--- src/rtl/m6502_flag_seq.sv ---
// Serialises one N/V/D/Z/C flag-write request into single-line edge pulses for the ALU.
// Each pulse is HOLD_CYCLES high followed by GAP_CYCLES with every line low, in order C, Z, D, V, N.
module m6502_flag_seq #(
    parameter int unsigned HOLD_CYCLES = 1,
    parameter int unsigned GAP_CYCLES  = 1
) (
    input  logic       clk,
    input  logic       reset,
    input  logic       req_valid,
    output logic       req_ready,
    input  logic [4:0] req_mask,
    input  logic [4:0] req_value,
    output logic       flag_c_set,
    output logic       flag_c_reset,
    output logic       flag_z_set,
    output logic       flag_z_reset,
    output logic       flag_d_set,
    output logic       flag_d_reset,
    output logic       flag_v_set,
    output logic       flag_v_reset,
    output logic       flag_n_set,
    output logic       flag_n_reset,
    output logic       busy,
    output logic       done,
    output logic [4:0] pending
);

    typedef enum logic [1:0] {
        StIdle  = 2'd0,
        StPulse = 2'd1,
        StGap   = 2'd2,
        StDone  = 2'd3
    } state_e;

    localparam logic [3:0] HoldLoad = 4'(HOLD_CYCLES - 1);
    localparam logic [3:0] GapLoad  = 4'(GAP_CYCLES - 1);

    state_e      state_q, state_d;
    logic [3:0]  cnt_q, cnt_d;
    logic [4:0]  pending_q, pending_d;
    logic [4:0]  value_q, value_d;
    logic [9:0]  lines_q, lines_d;
    logic        busy_q, busy_d;
    logic        done_q, done_d;

    logic [4:0]  cur_onehot;
    logic [4:0]  next_onehot;
    logic [4:0]  pending_cleared;

    // Lowest set bit of pending selects the flag currently being pulsed.
    assign cur_onehot      = pending_q & (~pending_q + 5'd1);
    assign pending_cleared = pending_q & ~cur_onehot;
    assign next_onehot     = pending_d & (~pending_d + 5'd1);

    always_comb begin
        state_d   = state_q;
        cnt_d     = cnt_q;
        pending_d = pending_q;
        value_d   = value_q;

        unique case (state_q)
            StIdle: begin
                if (req_valid) begin
                    pending_d = req_mask;
                    value_d   = req_value;
                    if (req_mask == 5'b00000) begin
                        state_d = StDone;
                    end else begin
                        state_d = StPulse;
                        cnt_d   = HoldLoad;
                    end
                end
            end
            StPulse: begin
                if (cnt_q == 4'd0) begin
                    state_d = StGap;
                    cnt_d   = GapLoad;
                end else begin
                    cnt_d = cnt_q - 4'd1;
                end
            end
            StGap: begin
                if (cnt_q == 4'd0) begin
                    pending_d = pending_cleared;
                    if (pending_cleared != 5'b00000) begin
                        state_d = StPulse;
                        cnt_d   = HoldLoad;
                    end else begin
                        state_d = StDone;
                    end
                end else begin
                    cnt_d = cnt_q - 4'd1;
                end
            end
            StDone: begin
                state_d = StIdle;
            end
            default: begin
                state_d = StIdle;
            end
        endcase
    end

    // Outputs are registered from the next state so they line up with the state they describe.
    always_comb begin
        lines_d = 10'b0;
        busy_d  = (state_d != StIdle);
        done_d  = (state_d == StDone);
        if (state_d == StPulse) begin
            for (int i = 0; i < 5; i++) begin
                lines_d[2*i+1] = next_onehot[i] & value_d[i];
                lines_d[2*i]   = next_onehot[i] & ~value_d[i];
            end
        end
    end

    always_ff @(posedge clk or posedge reset) begin
        if (reset) begin
            state_q   <= StIdle;
            cnt_q     <= 4'd0;
            pending_q <= 5'b00000;
            value_q   <= 5'b00000;
            lines_q   <= 10'b0;
            busy_q    <= 1'b0;
            done_q    <= 1'b0;
        end else begin
            state_q   <= state_d;
            cnt_q     <= cnt_d;
            pending_q <= pending_d;
            value_q   <= value_d;
            lines_q   <= lines_d;
            busy_q    <= busy_d;
            done_q    <= done_d;
        end
    end

    assign req_ready    = (state_q == StIdle);
    assign busy         = busy_q;
    assign done         = done_q;
    assign pending      = pending_q;

    assign flag_c_reset = lines_q[0];
    assign flag_c_set   = lines_q[1];
    assign flag_z_reset = lines_q[2];
    assign flag_z_set   = lines_q[3];
    assign flag_d_reset = lines_q[4];
    assign flag_d_set   = lines_q[5];
    assign flag_v_reset = lines_q[6];
    assign flag_v_set   = lines_q[7];
    assign flag_n_reset = lines_q[8];
    assign flag_n_set   = lines_q[9];

endmodule
--- config.mk ---
export PLATFORM = ihp-sg13g2
export DESIGN_NAME = m6502_flag_seq
export DESIGN_NICKNAME = d
export VERILOG_FILES = /design/src/rtl/m6502_flag_seq.sv
export SDC_FILE = /design/constraint.sdc
export NUM_CORES = 1
export LEC_CHECK = 0
export BUFFER_PORTS_ARGS = -buffer_cell sg13g2_buf_2
export CAP_MARGIN = 40
export CORE_MARGIN = 20
export CORE_UTILIZATION = 35
export CTS_CLUSTER_DIAMETER = 50
export DETAILED_ROUTE_END_ITERATION = 16
export HOLD_SLACK_MARGIN = 0.12
export PLACE_DENSITY = 0.62
export SYNTH_ARGS = -nofsm -noshare
export SYNTH_HDL_FRONTEND = slang
export SYNTH_SLANG_ARGS = --single-unit
--- constraint.sdc ---
create_clock -name clk -period 3.2 [get_ports clk]
set_clock_uncertainty 0.1 [all_clocks]
set_input_delay 0.64 -clock clk [delete_from_list [all_inputs] [get_ports clk]]
set_output_delay 0.64 -clock clk [all_outputs]
set_load 0.05 [all_outputs]
# Word-level counts from Yosys, hierarchy flattened
# Cells that the tools add are included.
# totals
register_bits	28
latch_bits	0
ramBits	0
rom_bits	0
in_bits	13
out_inout_bits	18
word_cells	64
mem_count	0
# op_classes
add_sub_neg	3
n_mul	0
div	0
magnitude_cmp	0
eq_ne	8
shift	0
muxes	18
n_bitwise	21
n_reduce_logical	7
# op_table
cell	n
$mux W4	5
$mux W5	4
$and A5 B5 Y5	3
$not A5 Y5	3
$pmux W4 S3	1
$add A5 B1 Y5 const B	2
$and A1 B1 Y1	10
$mux W10	1
$mux W2	5
$pmux W5 S2	1
$pmux W2 S4	1
$eq A2 B2 Y1 const B	3
$logic_not A5 Y1	1
$not A1 Y1	5
$reduce_bool A5 Y1	1
$eq A2 B1 Y1 const B	2
$logic_not A4 Y1	1
$ne A2 B2 Y1 const B	2
$reduce_and A4 Y1	1
$sub A4 B1 Y4 const B	1
$ne A3 B3 Y1 const B	1
$reduce_bool A3 Y1	1
$logic_not A2 Y1	1
$reduce_bool A2 Y1	1

# Longest topological paths before layout
# Gate-level depths: netlist (run 1).
# depth
depth_word	12
mapped_depth	8
depth_no_buf	7

# Worst setup path before layout (run 1)
# Ideal clock, no wire load.
# synth_path
path_kind	input to register
start	in req_mask[2]
end	reg cnt_q[3]
setup_time_ps	134
t_arrival_ps	1359
t_required_ps	2966
setup_slack_ps	1607
cell_stages	5
path_buffers	0
path_cell_list	nor4_1 and2_1 a221oi_1 a221oi_1 a21oi_1
# synth_between
elab_chain_cells	3
# synth_rtl
item	line	source
start: declaration	11	input logic [4:0] req_mask,
$logic_not A5 Y1	66	if (req_mask == 5'b00000) begin
$ne A2 B2 Y1 (no source line)	n/a	
$reduce_and A4 Y1 (no source line)	n/a	
end signal: assignment	128	cnt_q <= cnt_d;
end: declaration	39	logic [3:0] cnt_q, cnt_d;
# Every way passes these cells.
# A chain may end at the register's enable or synchronous reset.

# Final worst setup path (run 1)
# layout_path
start	in req_valid
end	reg lines_q[7]
# layout_between
word_cells_on_any_way	12
cone_classes	1 x add/sub; 1 x eq/ne; 7 x mux; 3 x bitwise
# layout_rtl
item	line	source
start: declaration	9	input logic req_valid,
$mux W2	63	if (req_valid) begin
$pmux W2 S4	61	unique case (state_q)
via state_d[0]	38	state_e state_q, state_d;
$eq A2 B1 Y1	109	if (state_d == StPulse) begin
$mux W10	109	
via lines_d[7]	42	logic [9:0] lines_q, lines_d;
end signal: assignment	131	lines_q <= lines_d;
end: declaration	42	
# The timed path passes the listed nets, and every way through them passes these cells.

==> flow_summary_export.csv, run 1 <==
group,metric,value,unit
min_path,hold_path_class,"flip-flop to flip-flop",
pwr,leakage,244.8,nW
sta,slew_violations,0,
setup_path,reg2reg_slack,1.51,ns
route,wl_metal2,2349,um
synthesis,synth_ff_type,"dfrbpq_1",
route,wl,4660,um
die,tap_cells,0,
setup_path,cp-startpoint,"req_valid",
sta,drv_fanout,0,
placement,post-dp-hpwl,3675,um
die,ioPinCount,31,
sta,finalHoldViolCount,0,
setup_path,start_kind,"input port",
sta,hold_slack,0.1850,ns
global_route,grt.total_usage,4.335,%
synthesis,ys_types,25,
route,highest_layer,"Metal4",
route,num_vias,1081,
clock_tree,clock_path_buffers,2,
die,die_area,15030,um^2
route,post-route-drc-count,0,
clock_tree,clkTransAtPathRegs,0.05,ns
synthesis,postSynthAreaPerCell,17.95,um^2
die,die_w,122.6,um
die,start_util,36.65,%
synthesis,ys_ff_latch,28,
global_route,grt_max_degree,9,
sta,rsz0062_at_grt,"false",
clock_tree,numCtsBuffers,5,
synthesis,syn_nets,146,
setup_path,reg2reg_depth,4,
clock_tree,htreeDepth,2,
synthesis,ys_top_cells_by_count,"dfrbpq_1, inv_1, nand2_1",
synthesis,synth_largest_area_cell,"dfrbpq_1",
setup_path,required,3.14,ns
clock_tree,insertion_delay,0.20,ns
sta,setup_viol,0,
clock_tree,ctsResizeCount,0,
route,ant_nets,0,
route,wl_metal3,2130,um
synthesis,syn_inst,133,
layout,n_antenna_cell,0,
global_route,antenna_found_initial,0,
sta,fmax,0.5433,GHz
route,routedWlPerCell,27.25,um
setup_path,crit_end,"lines_q[7]",
layout,final_cell_count_no_fill,171,
die,core_area,6516,um^2
synthesis,seq_area_frac_synth,57.45,%
global_route,grt_pass1_wl,7286,um
synthesis,yosysTopAreaCellShare,57.45,%
synthesis,synthTopCellsByArea,"dfrbpq_1, mux2_1, nand2_1",
setup_path,cp.arrival,1.78,ns
placement,port_buffers,30,
setup_path,r2r_end,"lines_q[7]",
synthesis,syn_area,2388,um^2
sta,fin_tns_setup,0,ns
layout,final_nets,186,
clock_tree,post-cts-setup-buffers,0,
route,firstDrtPassIters,4,
setup_path,critPathKind,"input port to flip-flop",
route,wl_metal4,180,um
layout,synthToLayoutAreaGrowth,15.05,%
route,routed_via_density,6.322,
clock_tree,clockRootBuffer,"buf_4",
sta,slew_headroom,84.04,%
clock_tree,cts_tree,"built",
synthesis,synth-warning-count,1,
setup_path,cp_max_fo,8,
run_status,status,"completed",
sta,fin_crit_sh,57.52,%
die,die_h,122.6,um
placement,dpl.cell_count,166,
layout,n_fill_cell,415,
global_route,grt_pass1_vias,1082,
clock_tree,hold_buffers,0,
clock_tree,cts_num_sinks,28,
pwr,irDropWorstVdd,1.855,mV
setup_path,reg2reg_from,"cnt_q[0]",
route,drt_iter0_drc,81,
die,rows,21,
flow_run,cap_violations,0,
setup_path,endpoint_kind,"flip-flop",
synthesis,synth_most_common_cell,"dfrbpq_1",
sta,worstMarginPinSlew,0.4003,ns
sta,period_minus_slack,1.841,ns
layout,drive_gt1_share,21.64,%
global_route,gr-total-overflow,0,
pwr,p_per_area,449.7,nW/um^2
placement,gp_congestion,0.5239,
-- worst min path at each step --
stage / start / endpoint / slack (ns) / depth (start not counted)
floorplan: cnt_q[3] / cnt_q[3] / 0.15 / 2
global placement: cnt_q[3] / cnt_q[3] / 0.17 / 2
detailed placement: cnt_q[3] / cnt_q[3] / 0.17 / 2
CTS: cnt_q[3] / cnt_q[3] / 0.19 / 2
global route: cnt_q[3] / cnt_q[3] / 0.21 / 2
finish: cnt_q[3] / cnt_q[3] / 0.18 / 2
-- routing by layer --
metal   track usage, %  up-vias
Metal3           7.087       34
Metal4               0        0
Metal2           10.69      486
Metal5               0        -
Metal1               -      561
-- registers in the layout, indices dropped and copies added (netlist names) --
register  count
pending       5
cnt_q         4
busy          1
state_q       2
value_q       5
done          1
lines_q      10
-- through the flow --
step                      instance area, um^2  power (W)  setup slack [ns]  util, %
final                                    2747   0.001235             1.359    42.16
after global routing                     2747   0.001299             1.206    42.16
after CTS                                2747   0.001243             1.369    42.16
after detailed placement                 2674   0.001114             1.161    41.05
after global placement                   2674   0.001104             1.256    41.05
after floorplan                          2388  0.0009939             1.607        -
-- cell type report --
class                           count  area [um^2]  share of cell area [%]
Multi-Input combinational cell     86        903.6                   32.89
Inverter                           18        97.98                   3.567
Sequential cell                    28         1372                   49.93
Timing Repair Buffer               34        301.2                   10.96
Clock buffer                        5        72.58                   2.642
-- power by group --
group | switching, W | total, W | internal (W)
registers | 0.0000490 | 0.000666 | 0.000617
clock network | 0.0000711 | 0.000129 | 0.0000579
logic | 0.000291 | 0.000440 | 0.000150
-- layout by cell type (no fill, tap or decap), types with 2 or more instances in the layout --
master and instances:
buf_2 30, inv_1 18, nor2_1 8, nand2b_1 6
nand3b_1 2, nand3_1 3, dfrbpq_1 28, o21ai_1 6
mux2_1 6, a22oi_1 3, a21oi_1 5, nand2_1 14
or2_1 3, buf_4 5, a21o_1 4, buf_1 4
nor4_1 6, a221oi_1 3, nor2b_1 2, nor3_1 8
-- worst max-delay path, stage by stage --
cell	delay, ns
buf_2	0.06
buf_1	0.15
inv_1	0.11
a22oi_1	0.11
nand2_1	0.11
inv_1	0.06
nand4_1	0.33
nor4_1	0.21
-- logic make-up after synthesis --
family          after synthesis  synth area share [%]
mux                           7                 6.155
compound gates               21                 9.494
flops                        28                 57.45
buf+inv                      19                 4.711
simple gates                 58                 22.19
No activity file was read; power rests on OpenSTA's default activity.
==> inputs of run 2 (changes only) <==
Settings changed: ABC_AREA set to 1.
Clock period 3.2 ns to 1.9 ns, I/O delays scaled along.
==> flow_summary_export.csv, run 2 <==
group,metric,value,unit
sta,fin_tns_setup,0,ns
setup_path,start_kind,"flip-flop",
die,die_h,121.5,um
setup_path,cp.arrival,1.41,ns
die,die_area,14750,um^2
layout,n_fill_cell,397,
die,core_area,6133,um^2
setup_path,cp_max_fo,4,
sta,fmax,0.6876,GHz
clock_tree,post-cts-setup-buffers,0,
synthesis,syn_area,2322,um^2
setup_path,cpMaxStageDelayCell,"dfrbpq_1",
synthesis,muxShareOfSynthArea,0,%
flow_run,cap_violations,0,
die,tap_cells,0,
placement,dpl.cell_count,182,
placement,post-dp-hpwl,3316,um
synthesis,synthTopCellsByArea,"dfrbpq_1, nand2_1, inv_1",
setup_path,reg2reg_from,"cnt_q[0]",
synthesis,synth_most_common_cell,"nand2_1",
sta,worstMarginPinSlew,0.2275,ns
synthesis,yosys.area_share.simple,26.25,%
route,wl,4005,um
setup_path,cp-startpoint,"cnt_q[0]",
layout,layout_commonest_cell,"nand2_1",
global_route,grt.total_usage,3.938,%
global_route,gr-total-overflow,0,
sta,setup_viol,0,
sta,drv_fanout,0,
synthesis,synth_ff_type,"dfrbpq_1",
synthesis,syn_inst,148,
sta,fin_crit_sh,76.54,%
global_route,grt_pass1_wl,6192,um
sta,finalHoldViolCount,0,
min_path,min-delay-start,"cnt_q[2]",
synthesis,yosys.area_share.xor_xnor,0,%
route,drt_iter0_drc,52,
sta,rsz0062_at_grt,"false",
clock_tree,cts_num_sinks,28,
sta,hold_slack,0.2021,ns
clock_tree,clkTransAtPathRegs,0.05,ns
synthesis,synth_largest_area_cell,"dfrbpq_1",
die,start_util,37.87,%
global_route,antenna_found_initial,0,
clock_tree,clock_path_buffers,2,
synthesis,synth_compound_area_share,7.733,%
route,routed_via_density,5.364,
run_status,status,"completed",
die,die_w,121.5,um
pwr,irDropWorstVdd,4.966,mV
clock_tree,cts_tree,"built",
layout,final_cell_count_no_fill,187,
placement,gp_congestion,0.4882,
route,post-route-drc-count,0,
min_path,hold_path_class,"flip-flop to flip-flop",
layout,largest_reg_flops,10,
sta,slew_headroom,90.93,%
pwr,p_per_area,728.9,nW/um^2
synthesis,synth-warning-count,1,
route,num_vias,1003,
synthesis,ys_top_cells_by_count,"nand2_1, dfrbpq_1, inv_1",
sta,slew_violations,0,
layout,final_nets,202,
synthesis,synth_comb_area_leader,"simple AND/OR/NAND/NOR gates",
synthesis,seq_area_frac_synth,59.06,%
synthesis,ys_ff_latch,28,
setup_path,required,1.85,ns
layout,n_antenna_cell,0,
clock_tree,clockRootBuffer,"buf_4",
clock_tree,insertion_delay,0.19,ns
setup_path,endpoint_kind,"flip-flop",
placement,port_buffers,30,
clock_tree,htreeDepth,2,
setup_path,critPathKind,"flip-flop to flip-flop",
layout,synthToLayoutAreaGrowth,16.09,%
die,ioPinCount,31,
global_route,grt_pass1_vias,1022,
clock_tree,ctsResizeCount,0,
route,wl_metal4,65,um
synthesis,syn_nets,161,
setup_path,path_cells,"nor2_2 -> nand3_1 -> nand2_2 -> nand2_1 -> nand2_1 -> nand2_2 -> nor3_2 -> nand3_1 -> nor3_1",
synthesis,yosysTopAreaCellShare,59.06,%
route,routedWlPerCell,21.42,um
clock_tree,hold_buffers,0,
synthesis,postSynthAreaPerCell,15.69,um^2
route,wl_metal3,1793,um
route,ant_nets,0,
layout,drive_gt1_share,24.06,%
clock_tree,numCtsBuffers,5,
route,firstDrtPassIters,4,
synthesis,ys_types,19,
pwr,leakage,223.5,nW
die,rows,20,
setup_path,slowest_delay,0.21,ns
layout,registers.top_by_ff_count,"lines_q",
sta,period_minus_slack,1.454,ns
global_route,grt_max_degree,9,
layout,layout_common_cells,"nand2_1, buf_2, dfrbpq_1",
route,wl_metal2,2147,um
==> run 2: final cells by class <==
| type | count | area (um^2) | area share (%) |
|---|---|---|---|
| Timing Repair Buffer | 35 | 308.4 | 11.44 |
| Multi-Input combinational cell | 91 | 789.3 | 29.27 |
| Sequential cell | 28 | 1372 | 50.87 |
| Inverter | 28 | 154.2 | 5.720 |
| Clock buffer | 5 | 72.58 | 2.692 |
==> run 2: report_power, final <==
group          total, W  switching, W  internal, W
clock network  0.000210      0.000113    0.0000973
logic          0.000680      0.000484     0.000196
registers       0.00107     0.0000517      0.00102
==> run 2: worst paths after layout <==
check | end | slack (ns) | depth (start not counted)
max | lines_q[9] | 0.45 | 9
min | cnt_q[2] | 0.20 | 2
max reg2reg | lines_q[9] | 0.45 | 9
min reg2reg | cnt_q[2] | 0.20 | 2
max in group asynchronous | cnt_q[3] | 0.99 | 3
min in group asynchronous | pending[2] | 0.41 | 2
==> run 2: cells by family after synthesis <==
group,Yosys count
buffers and inverters,29
and+or+nand+nor,72
AOI/OAI and AO/OA,19
DFF,28
==> run 2: critical path, delay by kind of cell, from the launching register on <==
kind          cells  cell delay (ns)
simple gates      9             1.01
flops             1             0.21
==> run 2: stage by stage <==
| stage | total power [W] | area [um^2] | utilization, % | setup WS (ns) |
|---|---|---|---|---|
| floorplan | 0.001585 | 2322 | - | 0.5123 |
| global placement | 0.001769 | 2624 | 42.78 | 0.4146 |
| detailed placement | 0.001775 | 2624 | 42.78 | 0.4014 |
| CTS | 0.001985 | 2696 | 43.96 | 0.4296 |
| global route | 0.002076 | 2696 | 43.96 | 0.2739 |
| finish | 0.001965 | 2696 | 43.96 | 0.4457 |
==> run 2: per-layer routing <==
layer / GRT usage, % / part of all wire (%)
Metal2: 9.479 / 54
Metal3: 6.605 / 45
Metal4: 0 / 1.6
Metal5: 0 / 0
==> inputs of run 3 (changes only) <==
Settings changed: PLACE_DENSITY 0.62 to 0.64.
Clock period 1.9 ns to 1.2 ns, I/O delays scaled along.
==> flow_summary_export.csv, run 3 (synthesized netlist as in run 2, its figures left out) <==
group,metric,value,unit
sta,period_minus_slack,1.283,ns
route,ant_nets,0,
pwr,irDropWorstVdd,6.534,mV
global_route,grt.total_usage,4.500,%
sta,worstMarginPinSlew,0.2192,ns
sta,fin_crit_sh,106.9,%
die,die_w,121.5,um
run_status,violations,"setup timing",
layout,final_nets,239,
die,die_area,14750,um^2
route,post-route-drc-count,0,
sta,rsz0062_at_grt,"true",
placement,gp_congestion,0.4905,
route,routed_via_density,5.291,
sta,fin_ws,-0.08296,ns
layout,largest_reg_flops,10,
layout,utilization,51.57,%
layout,final_cell_count_no_fill,227,
setup_path,cp_max_fo,4,
placement,post-dp-hpwl,3579,um
die,rows,20,
clock_tree,clkTransAtPathRegs,0.05,ns
clock_tree,clockRootBuffer,"buf_4",
global_route,grt_pass1_wl,7063,um
clock_tree,numCtsBuffers,5,
die,core_area,6133,um^2
clock_tree,htreeDepth,2,
sta,finalHoldViolCount,0,
layout,n_fill_cell,386,
route,routedWlPerCell,21.12,um
layout,synthToLayoutAreaGrowth,36.17,%
global_route,grt_pass1_vias,1164,
setup_path,required,1.17,ns
layout,layout_common_cells,"buf_1, buf_2, inv_1, dfrbpq_1, nand2_1",
clock_tree,cts_num_sinks,28,
die,tap_cells,0,
layout,registers.top_by_ff_count,"lines_q",
sta,setup_viol,12,
clock_tree,insertion_delay,0.20,ns
global_route,grt_use_metal2,13.12,%
flow_run,cap_violations,0,
route,num_vias,1201,
placement,dpl.cell_count,205,
setup_path,endpoint_kind,"flip-flop",
clock_tree,hold_buffers,0,
global_route,grtUsagemetal4,0,%
pwr,p_per_area,1123,nW/um^2
placement,pre_cts_slack,-0.06215,ns
clock_tree,cts_tree,"built",
sta,slew_violations,0,
placement,port_buffers,30,
sta,slew_headroom,91.26,%
min_path,hold_path_class,"input port to flip-flop",
run_status,status,"finished, violations left",
clock_tree,clock_path_buffers,2,
sta,fmax,0.7794,GHz
die,die_h,121.5,um
route,drt_iter0_drc,47,
layout,n_antenna_cell,0,
global_route,grt_max_degree,9,
setup_path,path_cells,"nor2_2 -> nand3_1 -> buf_4 -> nand2_2 -> nand2_2 -> nand2_2 -> nand2_2 -> nor3_2 -> nand3_1 -> buf_2 -> nor3_2",
global_route,grt-busiest-layer,"Metal2",
die,start_util,37.87,%
setup_path,cp_common_cell,"nand2_2",
route,wl,4795,um
global_route,use_metal3,5.808,%
layout,layout_commonest_cell,"buf_1",
setup_path,start_kind,"flip-flop",
setup_path,cpMaxStageDelayCell,"dfrbpq_2",
global_route,antenna_found_initial,0,
setup_path,critPathKind,"flip-flop to flip-flop",
setup_path,cp.arrival,1.25,ns
sta,drv_fanout,0,
die,ioPinCount,31,
global_route,gr-total-overflow,0,
pwr,leakage,196.9,nW
layout,drive_gt1_share,38.77,%
pwr,power,0.003551,W
setup_path,slowest_delay,0.19,ns
route,firstDrtPassIters,4,
==> run 3: area by class of cell <==
class / count / area, um^2 / area share, %
repair buffers: 72 / 611.5 / 19.33
multi-input cells: 91 / 907.2 / 28.69
inverters: 28 / 166.9 / 5.278
clock buffers: 8 / 94.35 / 2.983
flip-flops and latches: 28 / 1383 / 43.72
==> run 3: worst paths after layout <==
kind | end | from | slack (ns) | cells after the start
worst max register to register | lines_q[9] | cnt_q[0] | -0.08 | 11
max in group asynchronous | lines_q[9] | reset | 0.44 | 3
min in group asynchronous | pending[2] | reset | 0.27 | 2
worst min-delay path | pending[4] | req_mask[4] | 0.18 | 3
worst max-delay path | lines_q[9] | cnt_q[0] | -0.08 | 11
worst min register to register | pending[0] | pending[0] | 0.26 | 2
==> run 3: repair_timing <==
action | 4_1_cts | 5_1_grt
resized for setup | 6 | 31
pin swaps | 6 | 11
cloned | 0 | 0
setup buffers | 6 | 8
endpoints found under the setup margin | 14 | 16
==> run 3: worst max-delay path, delay by kind of cell, from the launching register on <==
family / cells / cell delay [ns]
buffers and inverters: 2 / 0.22
DFF: 1 / 0.19
and+or+nand+nor: 9 / 0.64
==> run 3: layer usage <==
layer   vias up  wire, um
Metal1      645         -
Metal3       26      1665
Metal2      530      2985
Metal4        0       144
Metal5        -         0
==> run 3: power by group <==
group          switching [W]  total [W]  internal (W)
combinational       0.000950    0.00145      0.000499
clock               0.000194   0.000376      0.000182
sequential         0.0000932    0.00173       0.00163
==> run 3: metrics by stage <==
stage | setup TNS [ns] | instance area, um^2 | hold WS, ns
detailed placement | -0.6693 | 2812 | 0.2472
CTS | -0.4401 | 2985 | 0.1645
global placement | -0.09760 | 2812 | 0.2292
finish | -0.5721 | 3163 | 0.1811
global route | -1.862 | 3163 | 0.1645
floorplan | 0 | 2333 | 0.1657
